**config.mk**
```make
export PLATFORM = ihp-sg13g2
export DESIGN_NAME = fibo_gen_param
export DESIGN_NICKNAME = d
export VERILOG_FILES = /design/src/rtl/fibo_gen_param.sv
export SDC_FILE = /design/constraint.sdc
export NUM_CORES = 1
export LEC_CHECK = 0
export ABC_AREA = 1
export BUFFER_PORTS_ARGS = -buffer_cell sg13g2_buf_2
export CAP_MARGIN = 25
export CORE_MARGIN = 20
export CORE_UTILIZATION = 55
export CTS_CLUSTER_SIZE = 5
export DETAILED_ROUTE_END_ITERATION = 16
export HOLD_SLACK_MARGIN = 0.02
export PLACE_DENSITY = 0.79
export SLEW_MARGIN = 20
export SYNTH_ARGS = -nofsm -noshare
export SYNTH_HDL_FRONTEND = slang
export SYNTH_SLANG_ARGS = --single-unit
```
**constraint.sdc**
```tcl
create_clock -name clk -period 1.92 [get_ports clk]
set_input_delay 0.096 -clock clk [delete_from_list [all_inputs] [get_ports clk]]
set_output_delay 0.096 -clock clk [all_outputs]
set_load 0.005 [all_outputs]
```
**src/rtl/fibo_gen_param.sv**
```systemverilog
// fibo_gen_param: flow-controlled Fibonacci source with programmable seeds and
// term count, presented over a valid/ready stream.
// Optional build macro FIBO_SAT_EN: when defined, every term from the first
// overflowing one onward is all-ones. When undefined, terms wrap modulo 2^WIDTH.
// In both builds the sticky overflow flag reports the first wrapped term.
// Timing: a start accepted at edge k loads the seeds at that edge. The stream
// then spends one cycle priming, so the first term is valid after edge k+1.
// A zero-length run therefore pulses done after edge k+1 as well.

module fibo_gen_param #(
  parameter int WIDTH = 8,
  parameter int CNT_W = 6,
  parameter int SEED0 = 0,
  parameter int SEED1 = 1
) (
  input  logic             clk,
  input  logic             reset,
  input  logic             start,
  input  logic [CNT_W-1:0] n_terms,
  input  logic             out_ready,
  output logic             out_valid,
  output logic [WIDTH-1:0] fibo_series,
  output logic [CNT_W-1:0] term_idx,
  output logic             overflow,
  output logic             busy,
  output logic             done
);

  localparam logic [WIDTH-1:0] L_SEED0 = WIDTH'(SEED0);
  localparam logic [WIDTH-1:0] L_SEED1 = WIDTH'(SEED1);

  typedef enum logic [1:0] {S_IDLE, S_RUN, S_DONE} state_t;

  state_t           r_state;
  logic [WIDTH-1:0] r_cur;
  logic [WIDTH-1:0] r_nxt;
  logic             r_cur_tag;
  logic             r_nxt_tag;
  logic [CNT_W-1:0] r_n_terms;
  logic [CNT_W-1:0] r_idx;
  logic             r_out_valid;
  logic             r_overflow;
  logic             r_busy;
  logic             r_done;

  logic [WIDTH:0]   w_sum;
  logic             w_wrap;
  logic [WIDTH-1:0] w_nxt_val;
  logic             w_fire;
  logic             w_last;

  // Next-term adder. The wrap tag spreads from any term that was already
  // tagged, so a wrap propagates into every later term.
  assign w_sum  = {1'b0, r_cur} + {1'b0, r_nxt};
  assign w_wrap = w_sum[WIDTH] | r_cur_tag | r_nxt_tag;
`ifdef FIBO_SAT_EN
  assign w_nxt_val = w_wrap ? '1 : w_sum[WIDTH-1:0];
`else
  assign w_nxt_val = w_sum[WIDTH-1:0];
`endif

  assign w_fire = r_out_valid & out_ready;
  assign w_last = (r_idx == (r_n_terms - CNT_W'(1)));

  // Control FSM and datapath. Every output comes straight from a register.
  always_ff @(posedge clk or negedge reset) begin
    if (!reset) begin
      // NOTE: state is updated with non-blocking assignments only. Every
      // register then sees the values from before the edge, whatever the
      // statement order is.
      r_state     <= S_IDLE;
      r_cur       <= L_SEED0;
      r_nxt       <= L_SEED1;
      r_cur_tag   <= 1'b0;
      r_nxt_tag   <= 1'b0;
      r_n_terms   <= '0;
      r_idx       <= '0;
      r_out_valid <= 1'b0;
      r_overflow  <= 1'b0;
      r_busy      <= 1'b0;
      r_done      <= 1'b0;
    end else begin
      case (r_state)
        S_IDLE: begin
          if (start) begin
            r_n_terms  <= n_terms;
            r_cur      <= L_SEED0;
            r_nxt      <= L_SEED1;
            r_cur_tag  <= 1'b0;
            r_nxt_tag  <= 1'b0;
            r_idx      <= '0;
            r_overflow <= 1'b0;
            if (n_terms != '0) begin
              r_state <= S_RUN;
              r_busy  <= 1'b1;
            end else begin
              r_state <= S_DONE;
            end
          end
        end

        S_RUN: begin
          if (!r_out_valid) begin
            // Priming cycle: the seeds are loaded, so expose term 0 now.
            r_out_valid <= 1'b1;
          end else if (w_fire) begin
            if (w_last) begin
              r_state     <= S_DONE;
              r_out_valid <= 1'b0;
              r_busy      <= 1'b0;
              r_done      <= 1'b1;
            end else begin
              r_cur      <= r_nxt;
              r_nxt      <= w_nxt_val;
              r_cur_tag  <= r_nxt_tag;
              r_nxt_tag  <= w_wrap;
              r_overflow <= r_overflow | r_nxt_tag;
              r_idx      <= r_idx + CNT_W'(1);
            end
          end
        end

        S_DONE: begin
          if (r_done) begin
            r_done  <= 1'b0;
            r_state <= S_IDLE;
          end else begin
            // A zero-length run arrives here straight from IDLE. Its pulse
            // waits one cycle so it lines up with the priming latency.
            r_done <= 1'b1;
          end
        end

        default: r_state <= S_IDLE;
      endcase
    end
  end

  assign out_valid   = r_out_valid;
  assign fibo_series = r_cur;
  assign term_idx    = r_idx;
  assign overflow    = r_overflow;
  assign busy        = r_busy;
  assign done        = r_done;

endmodule

```
==> summary.md, run 1 <==
| Metric | Value |
|---|---|
| Outcome | finished clean |
| DR iter-0 viols | 46 |
| Crit path launch type | flop |
| Setup Buffers After CTS | 0 |
| Reg area | approximately 1800 sq um |
| Clock buffer depth | 2 |
| Share of cells above drive strength 1 | between 10% and 20% |
| Final worst slack | around 320 ps |
| Syn. warnings | 1 |
| Final period util | ~83% |
| Number of global-route vias before repair | roughly 1600 |
| Initial core utilization | 58.1% |
| Clock Sinks | 36 |
| Vias/cell | between 5 and 6 |
| # fillers | about 320 |
| Ant diodes | 0 |
| Final HPWL DP | ~4300 microns |
| Top Ports | 28 |
| RSZ-0062 raised after global routing | false |
| Arr. time, crit path | roughly 1700 ps |
| Peak Freq | 0.626 GHz |
| Largest family of logic cells by synthesized area | simple AND/OR/NAND/NOR gates |
| PortBufs | 27 |
| Required @ worst endpoint | around 2000 ps |
| Final hold viol count | 0 |
| PwrDens | ~660 nW/um^2 |
| Routed len/inst | 19.9 microns |
| Pleak | 149 nW |
| Average size of a mapped cell | 15.3 sq um |
| Compound-cell area share of the yosys netlist | under 10% |
| Area share of the largest cell type after synthesis | around half |
| First-pass GRT wire length | 9070 microns |
| Final setup violation count | 0 |
| Synthesis-to-finish area growth | 11.5% |
| Max-slew headroom | 91.1% |
| Sum of negative setup slack | 0 ps |
| Cells after synthesis | about 230 |
| Worst-skew pair later-pin latency | between 200 and 250 ps |
| Max-fanout violation count | 0 |
| Skew final | roughly 3.9 ps |
| Register area share after synthesis | between 50% and 60% |
| Mapped Area | about 3500 sq um |
| Worst-margin pin slew | about 220 ps |
| Crit path largest cell delay | 200 ps |
| Final nets | 284 |
| Ys flop type | dfrbpq_1 |
| GRT Total Usage | between 5 and 6% |
| Synth cell count leaders | nand2_1 (49), dfrbpq_1 (36), inv_1 (28), o21ai_1 (28), nor2_1 (20) |
| Critical path class | flop to flop |
| Post-Route WL | approximately 5500 microns |
| Die area | 14300 sq um |
| Period minus WS final | between 1500 and 2000 ps |
| Area leader, netlist | dfrbpq_1 |
| Final Util | 64.8% |
| H-tree depth | 3 |
| Final cell count without fillers | approximately 280 |
| Cell Rows | 20 |
| Tapcell Cnt | 0 |
| Largest net degree at the start of global routing | 9 |
| Worst Setup End Kind | flop |
| Core area | 5990 sq um |
| TritonCTS clock tree | built |
| Hold buffers post-CTS | 0 |
| Multi-input combinational cell area | ~1500 sq um |
| Multiplexer share of the synthesized area | approximately 2.1% |
| Setup WS pre-CTS | between 300 and 400 ps |
| CP max-delay cell | dfrbpq_1 |
| Post-cts resize count | 0 |
| Vias | around 1600 |
| Inst Count DP | about 260 |
| Gr ovfl total | 0 |
| Post-synthesis xor/xnor area fraction | approximately 5% |
| Yosys cell types | 29 |
| Critical Path Fanout Max | 7 |
| Slew Limit Fails | 0 |
| Post-Syn Nets | between 200 and 250 |
| Chip height | approximately 120 microns |
| Synth area leaders | dfrbpq_1 (51%), nand2_1 (10%), o21ai_1 (7.3%) |
| Routability congestion estimate | about 0.47 |
| Die width | around 120 microns |
| DR pass1 iterations | 4 |
| MaxCap Viol Count | 0 |
| Clock Pin Slew Worst Setup and Hold Paths | approximately 40 ps |
| CTS Root Cell | buf_4 |
| Residual DRC count | 0 |
| Initial antenna violation count | 0 |
| Count leader, synth | nand2_1 |
| Hold WC Path Type | input port to flop |
| Worst path cell trace | nor2_2 > nand3_1 > xnor2_1 > nand2_1 > nand3_1 > nor3_2 > nand2_1 > nand2_2 > nor2b_2 > buf_1 > inv_2 > o21ai_1 |
| Post-synthesis simple-gate area fraction | about a quarter |
| Total CTS buffers | 9 |
| Peak supply drop | 0.00763 V |
| Post-DRT Antenna Nets | 0 |
| Yosys reg bits | 36 |
final timing paths:
path | slack (ps) | start | end | depth (start not counted)
setup / recovery | 320 | r_n_terms[0]$_DFFE_PN0P_ | fibo_series[4]$_DFFE_PN0P_ | 12
hold / removal | 70 | n_terms[3] | r_n_terms[3]$_DFFE_PN0P_ | 3
setup reg to reg | 320 | r_n_terms[0]$_DFFE_PN0P_ | fibo_series[4]$_DFFE_PN0P_ | 12
hold reg to reg | 290 | busy$_DFFE_PN0P_ | busy$_DFFE_PN0P_ | 2
max in group asynchronous | 1340 | reset | r_state[1]$_DFFE_PN0P_ | 3
min in group asynchronous | 110 | reset | fibo_series[4]$_DFFE_PN0P_ | 1
state kept, by name, indices dropped and copies added (netlist names):
signal / count
overflow: 1
r_nxt_tag: 1
term_idx: 6
r_nxt: 8
out_valid: 1
busy: 1
r_state: 2
done: 1
r_cur_tag: 1
fibo_series: 8
r_n_terms: 6
worst max-delay path, delay by kind of cell, from the launching register on:
kind	cells	cell delay [ps]
AO/OA/AOI/OAI	1	130
XOR/XNOR	1	130
buffers and inverters	2	220
flip-flops	1	200
AND/OR/NAND/NOR	8	780
cells in the final DEF (no fill, tap or decap):
cell type,synthesis,routed
nand2_1,49,49
dfrbpq_1,36,36
inv_1,28,32
o21ai_1,28,28
buf_2,0,27
nor2_1,20,20
nand3_1,13,13
buf_1,1,13
buf_4,1,9
a21oi_1,8,8
xnor2_1,6,6
xor2_1,6,6
nand3b_1,5,5
or2_1,4,4
mux2_1,3,3
nor2_2,2,2
nand2b_1,2,2
nand2_2,2,2
and2_1,1,1
nor3_2,1,1
nor2b_2,1,1
inv_2,1,1
nor4_1,1,1
and3_1,1,1
nor3_1,1,1
a221oi_1,1,1
and4_1,1,1
nor2b_1,1,1
mux2_2,1,1
where the power goes:
group	switching (mW)	internal (mW)
sequential	0.135	1.36
combinational	0.397	0.328
clock	0.169	0.178
total	0.701	1.87
per-layer routing:
| layer | up-vias | routed length (microns) | global-route usage [%] |
|---|---|---|---|
| Metal5 | - | 0 | 0 |
| Metal2 | 687 | 3020 | 14.9 |
| Metal1 | 857 | - | - |
| Metal4 | 0 | 63 | 0 |
| Metal3 | 21 | 2410 | 8.98 |
cells by family (layout without fill, tap and decap cells):
kind of cell | after synthesis | in the layout
and+or+nand+nor | 105 | 105
muxes | 4 | 4
buffers and inverters | 34 | 82
xor gates and xnor gates | 12 | 12
DFF | 36 | 36
AOI/OAI and AO/OA | 37 | 37
layout make-up:
type	instances	share of cell area, %
clock buffers	9	3.37
clock inverters	4	0.561
inverters	29	4.12
multi-input cells	158	37.7
flip-flops and latches	36	45.5
repair buffers	40	8.75
stage by stage:
step / hold slack [ps] / total power [mW] / area [sq um]
floorplan: 193 / 2.05 / 3480
global placement: 284 / 2.21 / 3730
detailed placement: 288 / 2.23 / 3730
CTS: 55.9 / 2.58 / 3880
global route: 55.1 / 2.72 / 3880
finish: 65.4 / 2.57 / 3880
No activity file was read; power rests on OpenSTA's default activity.
==> run 2, diff against run 1 <==
--- a/config.mk
+++ b/config.mk
@@ -9,11 +9,11 @@
 export BUFFER_PORTS_ARGS = -buffer_cell sg13g2_buf_2
 export CAP_MARGIN = 25
 export CORE_MARGIN = 20
-export CORE_UTILIZATION = 55
+export CORE_UTILIZATION = 52
 export CTS_CLUSTER_SIZE = 5
 export DETAILED_ROUTE_END_ITERATION = 16
 export HOLD_SLACK_MARGIN = 0.02
-export PLACE_DENSITY = 0.79
+export PLACE_DENSITY = 0.78
 export SLEW_MARGIN = 20
 export SYNTH_ARGS = -nofsm -noshare
 export SYNTH_HDL_FRONTEND = slang
==> constraint.sdc (replaced) <==
create_clock -name clk -period 1.3 [get_ports clk]
set_input_delay 0.065 -clock clk [delete_from_list [all_inputs] [get_ports clk]]
set_output_delay 0.065 -clock clk [all_outputs]
set_load 0.005 [all_outputs]
==> summary.md, run 2 (synthesis results as in run 1) <==
| Metric | Value |
|---|---|
| Slew Limit Fails | 0 (unchanged) |
| Period minus WS final | 1410 ps (was 1600 ps) |
| Crit path launch type | flop (unchanged) |
| Routed wl Metal3 | 2370 microns (was 2410 microns) |
| Tapcell Cnt | 0 (unchanged) |
| Post-DRT Antenna Nets | 0 (unchanged) |
| Hold WC Path Type | input port to flop (unchanged) |
| RSZ-0062 raised after global routing | true (was false) |
| Min-delay src | n_terms[2] (was n_terms[3]) |
| Outcome | finished with violations (was finished clean) |
| Peak supply drop | 0.00796 V (was 0.00763 V) |
| DR pass1 iterations | 4 (unchanged) |
| Die width | 122 microns (was 120 microns) |
| Hold depth | 3 (unchanged) |
| DR iter-0 viols | 49 (was 46) |
| Ant diodes | 0 (unchanged) |
| Top Metal Used | Metal4 (unchanged) |
| Chip height | 122 microns (was 120 microns) |
| Routed len/inst | 20.0 microns (was 19.9 microns) |
| Synthesis-to-finish area growth | 19.4% (was 11.5%) |
| Post-Route WL | 5980 microns (was 5490 microns) |
| Clock Sinks | 36 (unchanged) |
| Worst reg2reg path startpoint | r_n_terms[0]$_DFFE_PN0P_ (unchanged) |
| Die area | 14800 sq um (was 14300 sq um) |
| First-pass GRT wire length | 9580 microns (was 9070 microns) |
| Initial antenna violation count | 0 (unchanged) |
| Routability congestion estimate | 0.474 (was 0.473) |
| R2R cell count | 12 (unchanged) |
| Worst R2R End | r_nxt[2]$_DFFE_PN0P_ (was fibo_series[4]$_DFFE_PN0P_) |
| Inst Count DP | 280 (was 263) |
| Crit path largest cell delay | 180 ps (was 200 ps) |
| Setup WS pre-CTS | -58.4 ps (was 351 ps) |
| Critical path class | flop to flop (unchanged) |
| CP max-delay cell | dfrbpq_1 (unchanged) |
| Final period util | 109% (was 83.2%) |
| Commonest cells after routing, fill and taps aside | nand2_1 (41), dfrbpq_1 (35), buf_2 (35) (was nand2_1 (49), dfrbpq_1 (36), inv_1 (32)) |
| Peak Freq | 0.708 GHz (was 0.626 GHz) |
| R2R Setup Slk | -110 ps (was 320 ps) |
| Cell Rows | 20 (unchanged) |
| Worst Hold End | r_n_terms[2]$_DFFE_PN0P_ (was r_n_terms[3]$_DFFE_PN0P_) |
| Worst Setup End Kind | flop (unchanged) |
| Total CTS buffers | 9 (unchanged) |
| Critical path buffers and inverters | 3 (was 2) |
| Worst path cell trace | nor2_2 > nand3_1 > buf_2 > nor2_2 > xnor2_1 > nand3_1 > nor3_2 > nand2_2 > nand2_2 > inv_2 > buf_8 > o21ai_1 (was nor2_2 > nand3_1 > xnor2_1 > nand2_1 > nand3_1 > nor3_2 > nand2_1 > nand2_2 > nor2b_2 > buf_1 > inv_2 > o21ai_1) |
| Max-fanout violation count | 0 (unchanged) |
| Delay-heaviest family, CP | simple AND/OR/NAND/NOR gates (unchanged) |
| Skew final | 5.36 ps (was 3.87 ps) |
| Final hold viol count | 0 (unchanged) |
| Core area | 6170 sq um (was 5990 sq um) |
| Vias | 1623 (was 1565) |
| Share of cells above drive strength 1 | 22.1% (was 15.9%) |
| Final worst slack | -112 ps (was 323 ps) |
| Max-slew headroom | 90.6% (was 91.1%) |
| Arr. time, crit path | 1490 ps (was 1670 ps) |
| Final HPWL DP | 4480 microns (was 4280 microns) |
| Clock Pin Slew Worst Setup and Hold Paths | 40 ps (about the same) |
| Top Ports | 28 (unchanged) |
| Vias/cell | 5.43 (was 5.67) |
| Placed instance area | 3880 sq um (was 3730 sq um) |
| TritonCTS clock tree | built (unchanged) |
| Initial core utilization | 56.4% (was 58.1%) |
| Levels on crit path | 12 (unchanged) |
| Worst-margin pin slew | 236 ps (was 223 ps) |
| Pleak | 148 nW (was 149 nW) |
| Clock buffer depth | 2 (unchanged) |
| MaxCap Viol Count | 0 (unchanged) |
| Number of global-route vias before repair | 1657 (was 1614) |
| Largest net degree at the start of global routing | 9 (unchanged) |
| PwrDens | 968 nW/um^2 (was 662 nW/um^2) |
| Routed wl Metal4 | 97 microns (was 63 microns) |
| Gr ovfl total | 0 (unchanged) |
| Metal2 WL | 3510 microns (was 3020 microns) |
| H-tree depth | 3 (unchanged) |
| Final cell count without fillers | 299 (was 276) |
| CTS Root Cell | buf_4 (unchanged) |
| Fin area | 4160 sq um (was 3880 sq um) |
| Required @ worst endpoint | 1380 ps (was 2000 ps) |
| Final nets | 307 (was 284) |
| GRT Total Usage | 6.02% (was 5.77%) |
| Final setup violation count | 30 (was 0) |
| Critical Path Fanout Max | 7 (unchanged) |
| Commonest non-fill, non-tap cell in the layout | nand2_1 (unchanged) |
| PortBufs | 27 (unchanged) |
| Failing checks | setup timing |
| Residual DRC count | 0 (unchanged) |
| Worst-skew pair later-pin latency | 220 ps (about the same) |
run 2: metrics by stage:
step / hold WS [ps] / total power, mW / util, % / TNS [ps]
3_3_place_gp: 259 / 3.40 / 62.9 / -57.6
4_1_cts: 28.1 / 3.99 / 66.3 / -879
2_1_floorplan: 162 / 3.03 / - / 0
6_report: 39.2 / 4.02 / 67.4 / -2210
3_5_place_dp: 266 / 3.43 / 62.9 / -659
5_1_grt: 21.8 / 4.28 / 67.4 / -5780
run 2: worst min-delay path, stage by stage:
cell,delay (ps)
buf_2,70
nor2_1,60
a21oi_1,30
run 2: cell type report:
class	instances	area [sq um]
fill	310	2010
sequential	36	1770
multi-input combinational	158	1500
timing repair buffer	63	579
inverter	29	161
clock buffer	9	131
clock inverter	4	21.8
run 2: what timing repair did:
item / 4_1_cts / 5_1_grt
pin swaps: 3 / 4
setup buffers: 2 / 3
hold endpoints to repair: 0 / 1
gates resized for setup: 11 / 7
hold buffers: 0 / 1
endpoints found under the setup margin: 26 / 30
run 2: routing by layer:
layer | up-vias | global-route usage, %
Metal1 | 905 | -
Metal2 | 698 | 15.6
Metal3 | 20 | 9.19
Metal4 | 0 | 0
Metal5 | - | 0
run 2: worst max-delay path by stage:
stage / startpoint / to / slack [ps]
floorplan: r_n_terms[0]$_DFFE_PN0P_ / term_idx[4]$_DFFE_PN0P_ / 20
global placement: r_n_terms[0]$_DFFE_PN0P_ / r_nxt[2]$_DFFE_PN0P_ / -20
detailed placement: r_n_terms[0]$_DFFE_PN0P_ / term_idx[2]$_DFFE_PN0P_ / -60
CTS: r_n_terms[0]$_DFFE_PN0P_ / r_nxt[1]$_DFFE_PN0P_ / -60
global route: r_n_terms[0]$_DFFE_PN0P_ / r_nxt[2]$_DFFE_PN0P_ / -230
finish: r_n_terms[0]$_DFFE_PN0P_ / r_nxt[2]$_DFFE_PN0P_ / -110
run 2: power by group:
| group | internal (mW) | total, mW | switching, mW |
|---|---|---|---|
| Sequential | 2.01 | 2.18 | 0.171 |
| Combinational | 0.642 | 1.33 | 0.685 |
| Clock | 0.263 | 0.517 | 0.254 |
| Total | 2.91 | 4.02 | 1.11 |
==> run 3, diff against run 2 <==
--- a/config.mk
+++ b/config.mk
@@ -5,13 +5,14 @@
 export SDC_FILE = /design/constraint.sdc
 export NUM_CORES = 1
 export LEC_CHECK = 0
-export ABC_AREA = 1
 export BUFFER_PORTS_ARGS = -buffer_cell sg13g2_buf_2
 export CAP_MARGIN = 25
 export CORE_MARGIN = 20
-export CORE_UTILIZATION = 52
+export CORE_UTILIZATION = 53
+export CTS_CLUSTER_DIAMETER = 100
 export CTS_CLUSTER_SIZE = 5
 export DETAILED_ROUTE_END_ITERATION = 16
+export GPL_TIMING_DRIVEN = 0
 export HOLD_SLACK_MARGIN = 0.02
 export PLACE_DENSITY = 0.78
 export SLEW_MARGIN = 20
==> summary.md, run 3 <==
| Metric | Value |
|---|---|
| Core area | 7190 sq um (was 6170 sq um) |
| Final period util | 119% (was 109%) |
| Routability congestion estimate | 0.474 (about the same) |
| Setup WS pre-CTS | -546 ps (was -58.4 ps) |
| Peak supply drop | 0.00733 V (was 0.00796 V) |
| Inst Count DP | 298 (was 280) |
| Vias | 2092 (was 1623) |
| Final HPWL DP | 5620 microns (was 4480 microns) |
| TritonCTS clock tree | built (unchanged) |
| Routed len/inst | 24.4 microns (was 20.0 microns) |
| Routed wl Metal3 | 3400 microns (was 2370 microns) |
| Pleak | 176 nW (was 148 nW) |
| Vias/cell | 6.26 (was 5.43) |
| Tapcell Cnt | 0 (unchanged) |
| Ys flop type | dfrbpq_1 (unchanged) |
| PwrDens | 1000 nW/um^2 (was 968 nW/um^2) |
| Skew final | 7.13 ps (was 5.36 ps) |
| Yosys cell types | 32 (was 29) |
| Area share of the largest cell type after synthesis | 44.4% (was 50.7%) |
| Count leader, synth | dfrbpq_1 (was nand2_1) |
| Sum of negative setup slack | -5750 ps (was -2210 ps) |
| Clock Pin Slew Worst Setup and Hold Paths | 50 ps (was 40 ps) |
| Final hold viol count | 0 (unchanged) |
| Metal2 WL | 4210 microns (was 3510 microns) |
| Final cell count without fillers | 334 (was 299) |
| Peak Freq | 0.644 GHz (was 0.708 GHz) |
| Residual DRC count | 0 (unchanged) |
| Net switching power | 1.50 mW (was 1.11 mW) |
| Required @ worst endpoint | 1390 ps (was 1380 ps) |
| Commonest non-fill, non-tap cell in the layout | dfrbpq_1 (was nand2_1) |
| Worst path cell trace | or4_1 > buf_1 > and3_1 > o21ai_1 > a221oi_1 > buf_4 > buf_8 > nor2_2 > buf_8 > buf_16 > nand2b_1 > o21ai_1 (was nor2_2 > nand3_1 > buf_2 > nor2_2 > xnor2_1 > nand3_1 > nor3_2 > nand2_2 > nand2_2 > inv_2 > buf_8 > o21ai_1) |
| Clock buffer depth | 2 (unchanged) |
| First-pass GRT wire length | 13000 microns (was 9580 microns) |
| Outcome | finished with violations (unchanged) |
| DR pass1 iterations | 4 (unchanged) |
| CTS Root Cell | buf_4 (unchanged) |
| Clock Sinks | 36 (unchanged) |
| Post-Syn Nets | 268 (was 238) |
| Crit path launch type | flop (unchanged) |
| Clk pwr share | 11.7% (was 12.8%) |
| Ant diodes | 0 (unchanged) |
| Register area share after synthesis | 44.4% (was 50.7%) |
| Cell Rows | 22 (was 20) |
| Post-Route WL | 8150 microns (was 5980 microns) |
| Final setup violation count | 30 (unchanged) |
| Number of global-route vias before repair | 2025 (was 1657) |
| Post-DRT Antenna Nets | 0 (unchanged) |
| Part of the power in registers | 50.5% (was 54.2%) |
| Share of cells above drive strength 1 | 19.2% (was 22.1%) |
| Routed wl Metal4 | 534 microns (was 97 microns) |
| Placed instance area | 4310 sq um (was 3880 sq um) |
| Logic gate share of total power | 37.8% (was 33.0%) |
| Gr ovfl total | 0 (unchanged) |
| Mapped Area | 3970 sq um (was 3480 sq um) |
| Cells after synthesis | 258 (was 228) |
| PortBufs | 27 (unchanged) |
| Hold WC Path Type | input port to flop (unchanged) |
| Commonest cells after routing, fill and taps aside | dfrbpq_1 (32), buf_2 (30), o21ai_1 (29) (was nand2_1 (41), dfrbpq_1 (35), buf_2 (35)) |
| Max-slew headroom | 90.2% (was 90.6%) |
| Die width | 127 microns (was 122 microns) |
| MaxCap Viol Count | 0 (unchanged) |
| Power Total | 4.83 mW (was 4.02 mW) |
| Synth area leaders | dfrbpq_1 (44%), o21ai_1 (6.6%), mux2_1 (4.6%) (was dfrbpq_1 (51%), nand2_1 (10%), o21ai_1 (7.3%)) |
| Critical Path Fanout Max | 8 (was 7) |
| Final worst slack | -252 ps (was -112 ps) |
| Top Ports | 28 (unchanged) |
| H-tree depth | 3 (unchanged) |
| Crit path largest cell delay | 250 ps (was 180 ps) |
| Period minus WS final | 1550 ps (was 1410 ps) |
| Critical path buffers and inverters | 5 (was 3) |
| Synthesis-to-finish area growth | 21.5% (was 19.4%) |
| Area leader, netlist | dfrbpq_1 (unchanged) |
| Worst-margin pin slew | 246 ps (was 236 ps) |
| Minimum hold slack | 38.8 ps (was 39.2 ps) |
| Top Metal Used | Metal4 (unchanged) |
| Max-fanout violation count | 0 (unchanged) |
| Fin area | 4820 sq um (was 4160 sq um) |
| Chip height | 127 microns (was 122 microns) |
| Arr. time, crit path | 1640 ps (was 1490 ps) |
| Delay-heaviest family, CP | simple AND/OR/NAND/NOR gates (unchanged) |
| RSZ-0062 raised after global routing | true (unchanged) |
| Internal power | 3.33 mW (was 2.91 mW) |
| Average size of a mapped cell | 15.4 sq um (was 15.3 sq um) |
| Failing checks | setup timing (unchanged) |
| CP max-delay cell | or4_1 (was dfrbpq_1) |
| Final Util | 67.1% (was 67.4%) |
| Die area | 16000 sq um (was 14800 sq um) |
| Sw Ratio | 31.1% (was 27.6%) |
| Yosys reg bits | 36 (unchanged) |
| Total CTS buffers | 9 (unchanged) |
| DR iter-0 viols | 131 (was 49) |
| Final nets | 339 (was 307) |
| Initial core utilization | 55.3% (was 56.4%) |
| Syn. warnings | 1 (unchanged) |
| Initial antenna violation count | 0 (unchanged) |
| Critical path class | flop to flop (unchanged) |
| Synth cell count leaders | dfrbpq_1 (36), o21ai_1 (29), nor2_1 (20), inv_1 (19), nand2_1 (19) (was nand2_1 (49), dfrbpq_1 (36), inv_1 (28), o21ai_1 (28), nor2_1 (20)) |
| GRT Total Usage | 7.28% (was 6.02%) |
| Worst Setup End Kind | flop (unchanged) |
| Largest net degree at the start of global routing | 9 (unchanged) |
| Worst-skew pair later-pin latency | 220 ps (about the same) |
| Slew Limit Fails | 0 (unchanged) |
==> run 3: changes by cell type in the layout (fill, tap and decap cells not counted), sizes merged, moves of 7 or more <==
cell    change
a21o       +10
nand2      -32
nand2b      +8
inv        -10
and2       +11
nor3        +7
==> run 3: power groups by stage <==
| stage | sequential, mW | combinational, mW | clock (mW) |
|---|---|---|---|
| finish | 2.44 | 1.83 | 0.564 |
| global route | 2.48 | 2.01 | 0.623 |
| CTS | 2.44 | 1.75 | 0.579 |
| detailed placement | 2.46 | 1.55 | 0 |
| global placement | 2.45 | 1.47 | 0 |
| floorplan | 2.38 | 1.11 | 0 |
==> run 3: worst paths after layout <==
| kind | start | endpoint | slack [ps] | cells past startpoint |
|---|---|---|---|---|
| setup / recovery | r_n_terms[2]$_DFFE_PN0P_ | term_idx[4]$_DFFE_PN0P_ | -250 | 12 |
| hold / removal | n_terms[2] | r_n_terms[2]$_DFFE_PN0P_ | 40 | 2 |
| setup reg to reg | r_n_terms[2]$_DFFE_PN0P_ | term_idx[4]$_DFFE_PN0P_ | -250 | 12 |
| hold reg to reg | r_nxt_tag$_DFFE_PN0P_ | r_nxt_tag$_DFFE_PN0P_ | 300 | 2 |
| max in group asynchronous | reset | busy$_DFFE_PN0P_ | 530 | 4 |
| min in group asynchronous | reset | r_nxt[3]$_DFFE_PN0P_ | 180 | 2 |
==> run 3: layout make-up <==
| class | count | area, sq um |
|---|---|---|
| inverter | 19 | 103 |
| timing repair buffer | 61 | 635 |
| fill | 361 | 2360 |
| buffer | 6 | 81.6 |
| sequential | 36 | 1770 |
| multi-input combinational | 196 | 2060 |
| clock inverter | 4 | 21.8 |
| clock buffer | 12 | 152 |
==> run 3: metal layers <==
| metal | global-route usage (%) | vias up |
|---|---|---|
| Metal1 | - | 1079 |
| Metal5 | 0 | - |
| Metal2 | 19.9 | 928 |
| Metal3 | 10.4 | 85 |
| Metal4 | 0 | 0 |
==> run 3: cells by family (layout without fill, tap and decap cells) <==
kind of cell	Yosys count	after routing	share of synthesized area, %
AO/OA/AOI/OAI	62	62	15.8
XOR/XNOR	11	11	4.02
buffers and inverters	26	102	4.89
flip-flops	36	36	44.4
multiplexers	10	10	4.57
AND/OR/NAND/NOR	113	113	26.4
==> run 3: repair_timing <==
item	CTS	global route
gates resized for setup	21	5
setup buffers	15	5
hold buffers	1	1
pin swaps	16	4
endpoints found under the setup margin	30	30
cloned	0	0
endpoints found under the hold margin	1	1
==> run 3: worst register-to-register path: stages (launching register included) <==
cell and delay [ps]:
dfrbpq_2 190, or4_1 250, buf_1 90, and3_1 70
o21ai_1 90, a221oi_1 110, buf_4 110, buf_8 70
nor2_2 80, buf_8 100, buf_16 70, nand2b_1 70
o21ai_1 120
